`src/rtl/pipe_hazard_ctrl.sv`:
```
// Stall/flush sequencer for the IF/ID, ID/EX, EX/MEM and MEM/WB pipeline registers.
// Strobes are combinational from state and inputs; state, wait counters and stall_cnt are registered.
module pipe_hazard_ctrl #(
  parameter int LU_STALL_CYC = 1,
  parameter int MEM_TIMEOUT  = 64,
  parameter int CNT_W        = 32
) (
  input  logic             clk,
  input  logic             rst_n,
  input  logic             MemRd_E,
  input  logic             RegWr_E,
  input  logic [4:0]       Rt_E,
  input  logic [4:0]       Rs_D,
  input  logic [4:0]       Rt_D,
  input  logic             dmem_req_M,
  input  logic             dmem_ack,
  input  logic             redirect_W,
  output logic             en_PC,
  output logic             en_FD,
  output logic             en_DE,
  output logic             en_EM,
  output logic             en_MW,
  output logic             fl_FD,
  output logic             fl_DE,
  output logic             fl_EM,
  output logic             fl_MW,
  output logic             dmem_kill,
  output logic             mem_err,
  output logic [CNT_W-1:0] stall_cnt
);

  typedef enum logic [1:0] {RUN, LU_STALL, MEM_WAIT} state_t;

  localparam logic [2:0]  LU_RELOAD = 3'(LU_STALL_CYC - 1);
  localparam logic [15:0] TO_LIMIT  = 16'(MEM_TIMEOUT);

  // Strobe bundles ordered {PC, FD, DE, EM, MW} and {FD, DE, EM, MW}
  localparam logic [4:0] EN_ALL = 5'b11111;
  localparam logic [4:0] EN_LU  = 5'b00111;
  localparam logic [4:0] EN_MEM = 5'b00001;
  localparam logic [3:0] FL_NO  = 4'b0000;
  localparam logic [3:0] FL_LU  = 4'b0100;
  localparam logic [3:0] FL_MEM = 4'b0001;
  localparam logic [3:0] FL_ALL = 4'b1111;

  state_t      state, state_nxt;
  logic [2:0]  lu_cnt, lu_cnt_nxt;
  logic [15:0] to_cnt, to_cnt_nxt;
  logic [4:0]  en_v;
  logic [3:0]  fl_v;
  logic        kill_v, err_v;
  logic        hz_lu, hz_mem;

  assign hz_lu  = MemRd_E & RegWr_E & (Rt_E != 5'd0) & ((Rt_E == Rs_D) | (Rt_E == Rt_D));
  assign hz_mem = dmem_req_M & ~dmem_ack;

  always_comb begin
    en_v       = EN_ALL;
    fl_v       = FL_NO;
    kill_v     = 1'b0;
    err_v      = 1'b0;
    state_nxt  = state;
    lu_cnt_nxt = lu_cnt;
    to_cnt_nxt = to_cnt;
    case (state)
      RUN: begin
        if (redirect_W) begin
          fl_v   = FL_ALL;
          kill_v = dmem_req_M;
        end else if (hz_mem) begin
          en_v       = EN_MEM;
          fl_v       = FL_MEM;
          state_nxt  = MEM_WAIT;
          to_cnt_nxt = 16'd1;
        end else if (hz_lu) begin
          en_v = EN_LU;
          fl_v = FL_LU;
          if (LU_STALL_CYC > 1) begin
            state_nxt  = LU_STALL;
            lu_cnt_nxt = LU_RELOAD;
          end
        end
      end
      LU_STALL: begin
        // The stalled consumer is held in ID, so bubbles continue regardless of hz_lu
        if (redirect_W) begin
          fl_v       = FL_ALL;
          kill_v     = dmem_req_M;
          state_nxt  = RUN;
          lu_cnt_nxt = 3'd0;
        end else if (hz_mem) begin
          en_v       = EN_MEM;
          fl_v       = FL_MEM;
          state_nxt  = MEM_WAIT;
          lu_cnt_nxt = 3'd0;
          to_cnt_nxt = 16'd1;
        end else begin
          en_v = EN_LU;
          fl_v = FL_LU;
          if (lu_cnt <= 3'd1) begin
            state_nxt  = RUN;
            lu_cnt_nxt = 3'd0;
          end else begin
            lu_cnt_nxt = lu_cnt - 3'd1;
          end
        end
      end
      MEM_WAIT: begin
        // A late ack coinciding with a redirect is dropped; the access is killed instead
        if (redirect_W) begin
          fl_v       = FL_ALL;
          kill_v     = 1'b1;
          state_nxt  = RUN;
          to_cnt_nxt = 16'd0;
        end else if (dmem_ack) begin
          state_nxt  = RUN;
          to_cnt_nxt = 16'd0;
        end else if (to_cnt >= TO_LIMIT) begin
          kill_v     = 1'b1;
          err_v      = 1'b1;
          state_nxt  = RUN;
          to_cnt_nxt = 16'd0;
        end else begin
          en_v       = EN_MEM;
          fl_v       = FL_MEM;
          to_cnt_nxt = to_cnt + 16'd1;
        end
      end
      default: begin
        state_nxt  = RUN;
        lu_cnt_nxt = 3'd0;
        to_cnt_nxt = 16'd0;
      end
    endcase
  end

  // Reset forces every register to bubble and freezes the PC
  assign {en_PC, en_FD, en_DE, en_EM, en_MW} = en_v & {5{rst_n}};
  assign {fl_FD, fl_DE, fl_EM, fl_MW}        = fl_v | {4{~rst_n}};
  assign dmem_kill = kill_v & rst_n;
  assign mem_err   = err_v & rst_n;

  always_ff @(posedge clk or negedge rst_n) begin
    if (!rst_n) begin
      state     <= RUN;
      lu_cnt    <= 3'd0;
      to_cnt    <= 16'd0;
      stall_cnt <= '0;
    end else begin
      state  <= state_nxt;
      lu_cnt <= lu_cnt_nxt;
      to_cnt <= to_cnt_nxt;
      if (!en_FD && (stall_cnt != {CNT_W{1'b1}}))
        stall_cnt <= stall_cnt + CNT_W'(1);
    end
  end

endmodule

```
`config.mk`:
```
export PLATFORM = asap7
export DESIGN_NAME = pipe_hazard_ctrl
export DESIGN_NICKNAME = d
export VERILOG_FILES = /design/src/rtl/pipe_hazard_ctrl.sv
export SDC_FILE = /design/constraint.sdc
export NUM_CORES = 1
export LEC_CHECK = 0
export ABC_AREA = 1
export BUFFER_PORTS_ARGS = -buffer_cell BUFx2_ASAP7_75t_R
export CAP_MARGIN = 10
export CORE_MARGIN = 1
export CORE_UTILIZATION = 51
export CORNER = TC
export CTS_CLUSTER_SIZE = 8
export DETAILED_ROUTE_END_ITERATION = 12
export GPL_TIMING_DRIVEN = 0
export MAX_ROUTING_LAYER = M5
export PLACE_DENSITY = 0.81
export SETUP_SLACK_MARGIN = 20.0
export SLEW_MARGIN = 20
export SYNTH_ARGS = -nofsm -noshare
export SYNTH_HDL_FRONTEND = slang
export SYNTH_SLANG_ARGS = --single-unit
```
`constraint.sdc`:
```
# times in ps, capacitances in fF
create_clock -name clk -period 760 [get_ports clk]
set_input_delay 152 -clock clk [delete_from_list [all_inputs] [get_ports clk]]
set_output_delay 152 -clock clk [all_outputs]
set_load 0.5 [all_outputs]
```
Word-level counts from Yosys, hierarchy flattened
Cells that the tools add are included.
- register bits: 53
- latch bits: 0
- memory bits (writable): 0
- memory bits (read-only): 0
- input port bits: 22
- output and inout port bits: 43
- logic and storage cells: 83
- memories: 0
- add/sub/neg operators: 3
- $mul: 0
- divide/modulo/power cells: 0
- $lt $le $gt $ge: 2
- eq/ne operators: 11
- shift-type cells: 0
- mux-type cells: 44
- bitwise gates (word level): 11
- reductions and logical operators: 8
- operator list (cell ; number):
    16-bit two-way mux ; 5
    5-bit two-way mux ; 7
    32-bit by 1-bit adder with 32-bit output (second input constant) ; 1
    32-bit != test (second input constant) ; 1
    16-bit one-hot mux with 2 select lines ; 1
    3-bit two-way mux ; 7
    16-bit by 1-bit adder with 16-bit output (second input constant) ; 1
    16-bit by 7-bit >= comparator with 1-bit output (second input constant) ; 1
    2-bit two-way mux ; 8
    5-bit one-hot mux with 3 select lines ; 1
    4-bit two-way mux ; 3
    4-bit one-hot mux with 3 select lines ; 1
    5-bit == test ; 2
    1-bit two-way mux ; 8
    4-bit != test (second input constant) ; 2
    1-bit AND ; 6
    2-bit != test (second input constant) ; 3
    2-bit one-hot mux with 3 select lines ; 1
    3-bit one-hot mux with 2 select lines ; 1
    5-bit AND ; 1
    5-bit nonzero test ; 1
    4-bit OR ; 1
    4-bit AND reduction ; 1
    2-bit OR reduction ; 2
    12 further kinds ; 13

Longest topological paths before layout
Gate-level depths: netlist of the first run.
- depth in word-level cells: 10
- gate-level depth with buffers: 11
- gate-level depth less buffers: 10

Worst setup path after synthesis of the first run
No wires, ideal clock.
- kind: input-to-output
- from: input dmem_req_M
- to: output en_PC
- arrival time: 339.5 ps
- required time: 608.0 ps
- path slack: 268.5 ps
- cell stages on the path: 7
- path buffers: 2
- path through: INVx1 > NOR2x1 > AND2x2 > OR3x1 > AOI21x1 > BUFx2 > BUFx2
- word-level cells in the longest chain between the ends: 5
- RTL lines (what ; RTL line ; source):
    from (decl) ; 15 ; input logic dmem_req_M,
    1-bit AND ; 55 ; assign hz_mem = dmem_req_M & ~dmem_ack;
    5-bit two-way mux ; 70 ; end else if (hz_mem) begin
    5-bit two-way mux ; 67 ; if (redirect_W) begin
    5-bit one-hot mux with 3 select lines ; 65 ; case (state)
    5-bit AND ; 138 ; assign {en_PC, en_FD, en_DE, en_EM, en_MW} = en_v & {5{rst_n}};
    to (decl) ; 18 ; output logic en_PC,
Every way passes these cells.

Worst setup path in the final report of the first run
- from: input rst_n
- to: output en_PC
- word-level cells in the longest chain between the ends: 1
- RTL lines (what ; RTL line ; source):
    from (decl) ; 9 ; input logic rst_n,
    5-bit AND ; 138 ;
Every way passes these cells.

==> impl_metrics.py, run 1 <==
metrics = {
    "cts": {
        "clk_latency_ps": 55,
        "numCtsBuffers": 5,
        "clockBufferDepth": 2,
        "clock-sinks": 40,
        "tritoncts": "built",
        "hold_buffers": 0,
        "cts_resized": 0,
        "cts_max_level": 2,
        "clkTransAtPathRegs_ps": 38,
        "cts_root_buf": "BUFx2",
        "cts_setup_buffers": 0,
    },
    "sta": {
        "fin_tns_setup_ps": 0,
        "worst_pin_slew_ps": 187,
        "drv_slew": 0,
        "fin_crit_ps": 625,
        "relSlewSlack_pct": 41.4,
        "fmax_ghz": 1.60,
        "hold_violations": 0,
        "finalSetupViolations": 0,
        "clock_skew_ps": 7.49,
        "rsz0062_at_grt": "no",
        "finalCritPeriodShare_pct": 82.2,
    },
    "route": {
        "first_pass_iters": 2,
        "routed_wl_um": 788,
        "wl_m4_um": 56,
        "m3_length_um": 390,
        "drc": 0,
        "drt_iter0_markers": 73,
        "wl_per_cell_um": 1.58,
        "via_per_inst": 5.95,
        "highest_layer": "M5",
        "drtAntennaViolNets": 0,
        "wirelength_m2_um": 311,
        "num_vias": 2973,
    },
    "setup_path": {
        "reg2reg_slack_ps": 412,
        "rr_worst_depth": 11,
        "path_class": "primary input to primary output",
        "critical-path-top-delay-family": "buffers and inverters",
        "crit_fanout": 42,
        "timing.rr.end": "stall_cnt[29]",
        "critPathRequiredTime_ps": 608,
        "crit_chain": "BUFx2, INVx1, OR3x1, AOI21x1, BUFx2, BUFx2, BUFx2",
        "start_kind": "primary input",
        "cp-end-kind": "primary output",
        "crit_arrival_ps": 473,
        "regToRegStartpoint": "stall_cnt[1]",
        "cpMostUsedCell": "BUFx2",
        "critPathBufInv": 5,
        "cp_slowest_stage_delay_ps": 85,
        "cp_slowest_cell": "BUFx2",
    },
    "min_path": {
        "hold_depth": 1,
        "min_from": "stall_cnt[31]",
        "hold_path.class": "register to register",
        "hold_end": "stall_cnt[31]",
    },
    "place": {
        "dpl.hpwl_um": 624,
        "place_congestion": 0.605,
        "port_buffers": 64,
    },
    "floorplan": {
        "rows": 34,
        "num_io_pins": 65,
        "die_w_um": 11.3,
        "dieArea_sq_um": 127,
        "core_area_sq_um": 84.8,
        "die_h_um": 11.3,
        "initial_core_util_pct": 51.8,
    },
    "finish": {
        "fin_util_pct": 62.5,
        "syn_to_final_growth_pct": 20.5,
        "nNetsFinal": 454,
        "final_common_cell": "BUFx2",
        "layout_common_cells": "77 x BUFx2, 62 x OAI21x1, 50 x INVx1",
        "layout-drive-gt1-share_pct": 33.6,
        "n_antenna_cell": 0,
    },
    "logic_synthesis": {
        "syn_area_sq_um": 43.9,
        "syn_area_per_cell_sq_um": 0.136,
        "synth-seq-cells": 40,
        "yosys_warnings": 1,
        "ys_types": 27,
        "syn_inst": 322,
        "seq_area_frac_synth_pct": 34.5,
    },
    "power_and_ir_drop": {
        "p_per_area_nw_per_um2": 4160,
        "vdd_drop_max_mv": 1.25,
        "leakage_nw": 36.1,
    },
    "outcome": {
        "outcome": "completed",
    },
    "global_routing": {
        "grt_pass1_vias": 2927,
        "grt-ovfl-total": 0,
        "grt_pass1_wl_mm": 1.28,
        "gr-usage-all-layers_pct": 10.3,
        "grt_max_degree": 43,
    },
    "run": {
        "drv_cap": 0,
    },
}
==> synthesized netlist by cell type (all sizes together) <==
cell	number	area, sq um
AND2	6	0.525
INV	54	2.43
OA21	1	0.102
DFFASRHQN	40	15.2
XOR2	38	6.09
OR4	1	0.102
NOR2	36	3.44
NOR3	5	0.802
NAND3	7	1.12
AOI21	3	0.350
XNOR2	3	0.481
TIEHI	1	0.0437
AO32	6	0.700
AO21	9	0.787
NAND2	17	1.66
OR3	6	0.525
AND3	13	1.14
OR2	1	0.0875
OAI21	62	7.23
BUF	13	1.15
==> sequential cells by signal (all words and copies together) (netlist names) <==
register	count
stall_cnt	32
to_cnt	7
state	1
==> kinds of logic (layout without fill, tap and decap cells) <==
logic type      after synthesis  after routing  share of synthesized area, %
buf+inv                      67            138                          8.16
other cells                   1             40                        0.0995
simple gates                 92             92                          21.4
compound gates               81             81                          20.9
flops                        40             40                          34.5
xor+xnor                     41             41                          15.0
==> how the worst max path moves through the flow <==
| stage | slack (ps) | end | from | cells past startpoint |
|---|---|---|---|---|
| floorplan | 268 | en_PC | dmem_req_M | 7 |
| global placement | 134 | en_PC | rst_n | 7 |
| detailed placement | 133 | en_PC | rst_n | 7 |
| CTS | 132 | en_PC | rst_n | 7 |
| global route | 116 | en_PC | rst_n | 7 |
| finish | 135 | en_PC | rst_n | 7 |
==> area by class of cell <==
| type | count | area, sq um |
|---|---|---|
| clock buffer | 7 | 0.642 |
| tie | 40 | 1.75 |
| tap | 68 | 1.98 |
| timing repair buffer | 64 | 4.67 |
| buffer | 13 | 1.15 |
| inverter | 54 | 2.43 |
| sequential | 40 | 15.2 |
| fill | 476 | 31.8 |
| multi-input combinational | 214 | 25.2 |
==> per-layer routing <==
layer	GRT usage, %	up-vias
M2	17.2	1620
M4	2.39	31
M7	-	-
M6	-	0
M5	2.68	0
M1	-	1202
M3	16.2	120
==> metrics by stage <==
step / worst slack [ps] / std cells / total power [W] / instance area, sq um / hold slack (ps)
finish: 135 / 500 / 0.000220 / 52.9 / 64.1
global placement: 134 / 493 / 0.000188 / 52.3 / 65.5
global route: 116 / 500 / 0.000229 / 52.9 / 65.3
CTS: 132 / 500 / 0.000222 / 52.9 / 64.5
detailed placement: 133 / 493 / 0.000190 / 52.3 / 66.4
floorplan: 268 / 361 / 0.000162 / 45.7 / 63.6
==> power by group <==
group / leakage, nW / internal, W / switching [W] / total [W]
Sequential: 6.39 / 0.0000688 / 0.0000167 / 0.0000855
Combinational: 29.0 / 0.0000497 / 0.0000515 / 0.000101
Clock: 0.716 / 0.0000135 / 0.0000201 / 0.0000336
==> worst reg2reg max path, stage delays in order, from the launching register on <==
cell         delay [ps]
DFFASRHQNx1          78
NOR2x2               24
NAND2x2              23
NOR2x2               31
NAND2x2              29
NOR2x2               24
NAND2x2              23
NOR2x2               19
NOR2x2               17
INVx2                15
BUFx4f               30
OAI21x1              18
Note: power is estimated with default switching activity, not from simulation.
==> inputs of run 2 (changes only) <==
Settings changed: ABC_AREA 1 to 0, CORE_UTILIZATION 51 to 49, PLACE_DENSITY 0.81 to 0.84.
Clock period 760 ps to 565 ps, I/O delays scaled along.
==> run 2 against run 1 <==
- power decreased by 9.6%
- first-iteration DRC count is 4.1% lower
- synthesized cell count decreased by 28%
- setup slack worse by 39 ps
- largest cell class unchanged
==> impl_metrics.py, run 2 <==
metrics = {
    "outcome": {
        "outcome": "completed",
    },
    "finish": {
        "largest_reg_flops": 32,
        "layout-drive-gt1-share_pct": 37.7,
        "n_antenna_cell": 0,
        "final_area_sq_um": 43.7,
        "reg_top3": "stall_cnt x32, to_cnt x7, state x1",
        "layout_common_cells": "76 x BUFx2, 42 x INVx1, 40 x DFFASRHQNx1, 40 x TIEHIx1, 23 x XNOR2x1",
        "syn_to_final_growth_pct": 26.2,
        "top_register": "stall_cnt",
        "final_common_cell": "BUFx2",
        "nNetsFinal": 363,
        "fill_cells": 355,
    },
    "cts": {
        "cts_setup_buffers": 0,
        "cts_max_level": 2,
        "clock-sinks": 40,
        "cts_resized": 0,
        "clk_latency_ps": 56,
        "clockBufferDepth": 2,
        "tritoncts": "built",
        "clkTransAtPathRegs_ps": 37,
        "cts_root_buf": "BUFx2",
        "numCtsBuffers": 5,
        "hold_buffers": 0,
    },
    "power_and_ir_drop": {
        "leakage_nw": 33.6,
        "power_w": 0.000199,
        "vdd_drop_max_mv": 1.62,
        "p_per_area_nw_per_um2": 4570,
    },
    "setup_path": {
        "start_kind": "primary input",
        "crit_fanout": 43,
        "critPathRequiredTime_ps": 452,
        "cp_slowest_cell": "BUFx2",
        "cp-end-kind": "primary output",
        "critical-path-top-delay-family": "buffers and inverters",
        "critPathBufInv": 5,
        "path_class": "primary input to primary output",
        "cpMostUsedCell": "BUFx2",
        "crit_arrival_ps": 356,
        "cp_slowest_stage_delay_ps": 83,
        "crit_chain": "BUFx2, INVx1, OR2x2, BUFx2, OR4x1, INVx1, BUFx2",
    },
    "route": {
        "routed_wl_um": 631,
        "drc": 0,
        "drt_iter0_markers": 70,
        "drtAntennaViolNets": 0,
        "num_vias": 2417,
        "first_pass_iters": 2,
        "wl_per_cell_um": 1.57,
        "wirelength_m2_um": 215,
        "m3_length_um": 315,
        "wl_m4_um": 47,
        "via_per_inst": 6.01,
    },
    "sta": {
        "fin_tns_setup_ps": 0,
        "finalCritPeriodShare_pct": 83.0,
        "rsz0062_at_grt": "no",
        "drv_slew": 0,
        "fmax_ghz": 2.13,
        "relSlewSlack_pct": 42.4,
        "finalSetupViolations": 0,
        "fin_crit_ps": 469,
        "hold_violations": 0,
        "worst_pin_slew_ps": 184,
        "clock_skew_ps": 5.64,
    },
    "floorplan": {
        "core_area_sq_um": 67.8,
        "num_io_pins": 65,
        "die_w_um": 10.4,
        "rows": 30,
        "initial_core_util_pct": 51.0,
        "die_h_um": 10.4,
        "dieArea_sq_um": 108,
    },
    "place": {
        "placed_area_sq_um": 42.7,
        "port_buffers": 64,
        "place_congestion": 0.546,
        "dpl.hpwl_um": 500,
    },
    "global_routing": {
        "grt-ovfl-total": 0,
        "grt_max_degree": 44,
        "grt_pass1_wl_mm": 1.06,
        "grt_pass1_vias": 2358,
        "gr-usage-all-layers_pct": 9.79,
    },
    "logic_synthesis": {
        "synth_compound_area_share_pct": 9.23,
        "synthFlopType": "DFFASRHQNx1",
        "syn_inst": 231,
        "yosys_warnings": 1,
        "synth_common_cells": "42 x INVx1, 40 x DFFASRHQNx1, 23 x XNOR2x1",
        "syn_area_per_cell_sq_um": 0.150,
        "synth_fa_ha_area_share_pct": 0,
        "syn_area_sq_um": 34.6,
        "synth_comb_area_leader": "simple AND/OR/NAND/NOR gates",
        "yosys.area.top_type": "DFFASRHQNx1",
        "netlist.area_leader.share_pct": 43.8,
        "async_reset_ff_share_pct": 100,
        "synthSimpleGateAreaFrac_pct": 20.7,
        "ys_types": 27,
        "synth_xor_area_share_pct": 17.2,
        "synth-seq-cells": 40,
        "synth.most_common_cell": "INVx1",
        "ys_top_cells_by_area": "DFFASRHQNx1 44%, XNOR2x1 12%, INVx1 5.3%, XOR2x2 4.6%, OR3x1 4.0%",
        "seq_area_frac_synth_pct": 43.8,
    },
    "min_path": {
        "hold_path.class": "register to register",
    },
    "run": {
        "drv_cap": 0,
    },
}
run 2: changes by cell type after synthesis, moves of 8 or more:
cell     before  now
OAI21x1      62    7
XOR2x2       38   10
NOR2x1       31    4
XNOR2x1       0   23
AND3x1       13    2
OR4x2         0   11
OR3x1         6   16
INVx1        50   42
NAND2x1      14    6
run 2: stage by stage:
stage	util (%)	setup WS (ps)	hold WS (ps)	std cells
final	64.4	95.9	57.7	402
after global placement	63.0	96.0	59.1	394
after CTS	64.4	96.0	57.6	402
after floorplan	-	180	56.5	270
after detailed placement	63.0	97.6	60.1	394
after global routing	64.4	82.8	60.0	402
run 2: cell families (layout without fill, tap and decap cells):
| logic type | Yosys count | count (layout) |
|---|---|---|
| DFF | 40 | 40 |
| other | 1 | 40 |
| buffers and inverters | 54 | 126 |
| and+or+nand+nor | 72 | 72 |
| xor gates and xnor gates | 35 | 35 |
| AOI/OAI and AO/OA | 29 | 29 |
run 2: where the power goes:
| part | internal, W | leakage [nW] | switching [W] |
|---|---|---|---|
| Combinational | 0.0000316 | 26.2 | 0.0000265 |
| Sequential | 0.0000716 | 6.21 | 0.0000121 |
| Clock | 0.0000297 | 1.19 | 0.0000278 |
run 2: final cells by class:
| type | count | area [sq um] | area share, % |
|---|---|---|---|
| multi-input cells | 136 | 16.3 | 37.3 |
| inverters | 42 | 1.84 | 4.21 |
| flip-flops and latches | 40 | 15.2 | 34.7 |
| well taps | 60 | 1.75 | 4.01 |
| clock buffers | 8 | 0.948 | 2.17 |
| repair buffers | 64 | 4.67 | 10.7 |
| plain buffers | 12 | 1.24 | 2.84 |
| tie cells | 40 | 1.75 | 4.01 |
run 2: worst paths after layout:
| path | startpoint | end | slack [ps] | depth (start not counted) |
|---|---|---|---|---|
| max in group asynchronous | rst_n | stall_cnt[9] | 441 | 1 |
| min reg2reg | stall_cnt[31] | stall_cnt[31] | 58 | 1 |
| min | stall_cnt[31] | stall_cnt[31] | 58 | 1 |
| min in group asynchronous | rst_n | stall_cnt[5] | 87 | 1 |
| max reg2reg | stall_cnt[1] | stall_cnt[11] | 153 | 9 |
| max | rst_n | mem_err | 96 | 7 |
run 2: per-layer routing:
metal / vias to the layer above / global-route usage (%) / part of all wire, %
M1: 907 / - / -
M2: 1295 / 15.8 / 34
M3: 157 / 14.9 / 50
M4: 58 / 2.37 / 7.4
M5: 0 / 3.84 / 8.2
M6: 0 / - / 0
M7: - / - / 0
==> inputs of run 3 (changes only) <==
Clock period 565 ps to 430 ps, I/O delays scaled along.
==> run 3 against run 2 <==
- routed wire length increased by 3.5%
- sequential share of layout area decreased by 0.74 points
- final area increased by 2.2%
- flip-flop and latch count unchanged
- highest routed layer unchanged
==> impl_metrics.py, run 3 (synthesis results as in run 2) <==
metrics = {
    "outcome": {
        "outcome": "completed",
    },
    "finish": {
        "layout_common_cells": "75 x BUFx2, 42 x INVx1, 40 x DFFASRHQNx1, 40 x TIEHIx1, 23 x XNOR2x1",
        "reg_top3": "stall_cnt x32, to_cnt x7, state x1",
        "n_antenna_cell": 0,
        "syn_to_final_growth_pct": 29.0,
        "largest_reg_flops": 32,
        "nNetsFinal": 373,
        "final_area_sq_um": 44.6,
        "layout-drive-gt1-share_pct": 39.5,
        "top_register": "stall_cnt",
        "fin_util_pct": 65.8,
        "final_common_cell": "BUFx2",
    },
    "cts": {
        "numCtsBuffers": 5,
        "clkTransAtPathRegs_ps": 37,
        "hold_buffers": 0,
        "clock-sinks": 40,
        "cts_root_buf": "BUFx2",
        "tritoncts": "built",
        "clockBufferDepth": 2,
        "cts_max_level": 2,
        "clk_latency_ps": 55,
    },
    "floorplan": {
        "initial_core_util_pct": 51.0,
        "dieArea_sq_um": 108,
        "rows": 30,
        "num_io_pins": 65,
        "core_area_sq_um": 67.8,
        "die_h_um": 10.4,
        "die_w_um": 10.4,
    },
    "power_and_ir_drop": {
        "pwr-share-comb_pct": 31.3,
        "seqPwrFrac_pct": 40.8,
        "swShare_pct": 32.8,
        "vdd_drop_max_mv": 2.16,
        "pwr-share-clk_pct": 27.9,
        "leakage_nw": 35.1,
        "p_per_area_nw_per_um2": 6000,
        "switching_power_w": 0.0000878,
        "internal-power_w": 0.000180,
    },
    "sta": {
        "worst_pin_slew_ps": 129,
        "finalCritPeriodShare_pct": 93.9,
        "hold_violations": 0,
        "fin_crit_ps": 404,
        "finalSetupViolations": 0,
        "rsz0062_at_grt": "yes",
        "fmax_ghz": 2.48,
        "fin_ws_ps": 26.4,
        "fin_tns_setup_ps": 0,
        "relSlewSlack_pct": 59.5,
        "drv_slew": 0,
        "clock_skew_ps": 5.88,
    },
    "setup_path": {
        "start_kind": "register",
        "crit_arrival_ps": 440,
        "startpoint": "stall_cnt[1]",
        "crit_fanout": 10,
        "critPathRequiredTime_ps": 466,
        "rr_worst_depth": 9,
        "cp-end-kind": "register",
        "timing.rr.end": "stall_cnt[6]",
        "reg2reg_slack_ps": 26,
        "path_class": "register to register",
        "regToRegStartpoint": "stall_cnt[1]",
    },
    "route": {
        "drtAntennaViolNets": 0,
        "drt_iter0_markers": 54,
        "drc": 0,
        "num_vias": 2475,
        "first_pass_iters": 3,
        "routed_wl_um": 653,
        "wl_per_cell_um": 1.58,
        "via_per_inst": 6.01,
    },
    "global_routing": {
        "grt_pass1_vias": 2358,
        "grt-ovfl-total": 0,
        "gr-usage-all-layers_pct": 9.79,
        "grt_max_degree": 44,
        "grt_pass1_wl_mm": 1.06,
    },
    "place": {
        "place_congestion": 0.546,
        "dp_slack_ps": 16.6,
        "placed_area_sq_um": 42.7,
        "dpl.hpwl_um": 500,
        "port_buffers": 64,
    },
    "run": {
        "drv_cap": 0,
    },
    "min_path": {
        "hold_path.class": "primary input to asynchronous set/reset pin",
    },
}
[run 3: cell count changes in the layout (fill, tap and decap cells not counted)]
cell / before / now
BUFx3: 0 / 10
BUFx2: 76 / 75
BUFx6f: 5 / 6
[run 3: power by group through the flow]
stage               sequential [W]  clock [W]  combinational, W
floorplan                 0.000111          0         0.0000518
CTS                       0.000110  0.0000756         0.0000772
detailed placement        0.000113          0         0.0000769
global placement          0.000112          0         0.0000758
global route              0.000110  0.0000791         0.0000884
finish                    0.000109  0.0000746         0.0000838
[run 3: final cells by class]
type / count / area [sq um]
Timing Repair Buffer: 74 / 5.61
Multi-Input combinational cell: 136 / 16.3
Fill cell: 352 / 23.2
Clock buffer: 8 / 0.948
Tie cell: 40 / 1.75
Tap cell: 60 / 1.75
Inverter: 42 / 1.84
Sequential cell: 40 / 15.2
Buffer: 12 / 1.24
[run 3: timing repair]
action	in CTS	in global routing
pin swaps	0	1
setup buffers	0	9
gates resized for setup	1	1
cloned	0	1
setup endpoints to repair	1	25
[run 3: stage by stage]
| step | hold WS, ps | instances | power [W] |
|---|---|---|---|
| 6_report | 40.4 | 412 | 0.000268 |
| 3_3_place_gp | 59.1 | 394 | 0.000188 |
| 3_5_place_dp | 60.1 | 394 | 0.000190 |
| 2_1_floorplan | 56.5 | 270 | 0.000162 |
| 5_1_grt | 40.4 | 412 | 0.000278 |
| 4_1_cts | 45.0 | 402 | 0.000263 |
[run 3: worst max-delay path, cell delays in order, from the launching register on]
cell and delay, ps:
DFFASRHQNx1 79, OR4x2 56, OR4x1 43, BUFx6f 23, OR5x1 47, BUFx6f 23, OAI22x1 32, BUFx6f 32
OR4x1 23, XNOR2x1 22
[run 3: worst max path at each step]
stage / cells after the start / slack, ps / to
5_1_grt: 9 / 18 / stall_cnt[5]
4_1_cts: 9 / 20 / stall_cnt[11]
2_1_floorplan: 9 / 45 / stall_cnt[25]
3_3_place_gp: 7 / 15 / mem_err
6_report: 9 / 26 / stall_cnt[6]
3_5_place_dp: 7 / 17 / mem_err
[run 3: layer usage]
layer / global-route usage [%] / wire length, um
M2: 15.8 / 220
M3: 14.9 / 329
M4: 2.37 / 52
M5: 3.84 / 51
M6: - / 0
M7: - / 0
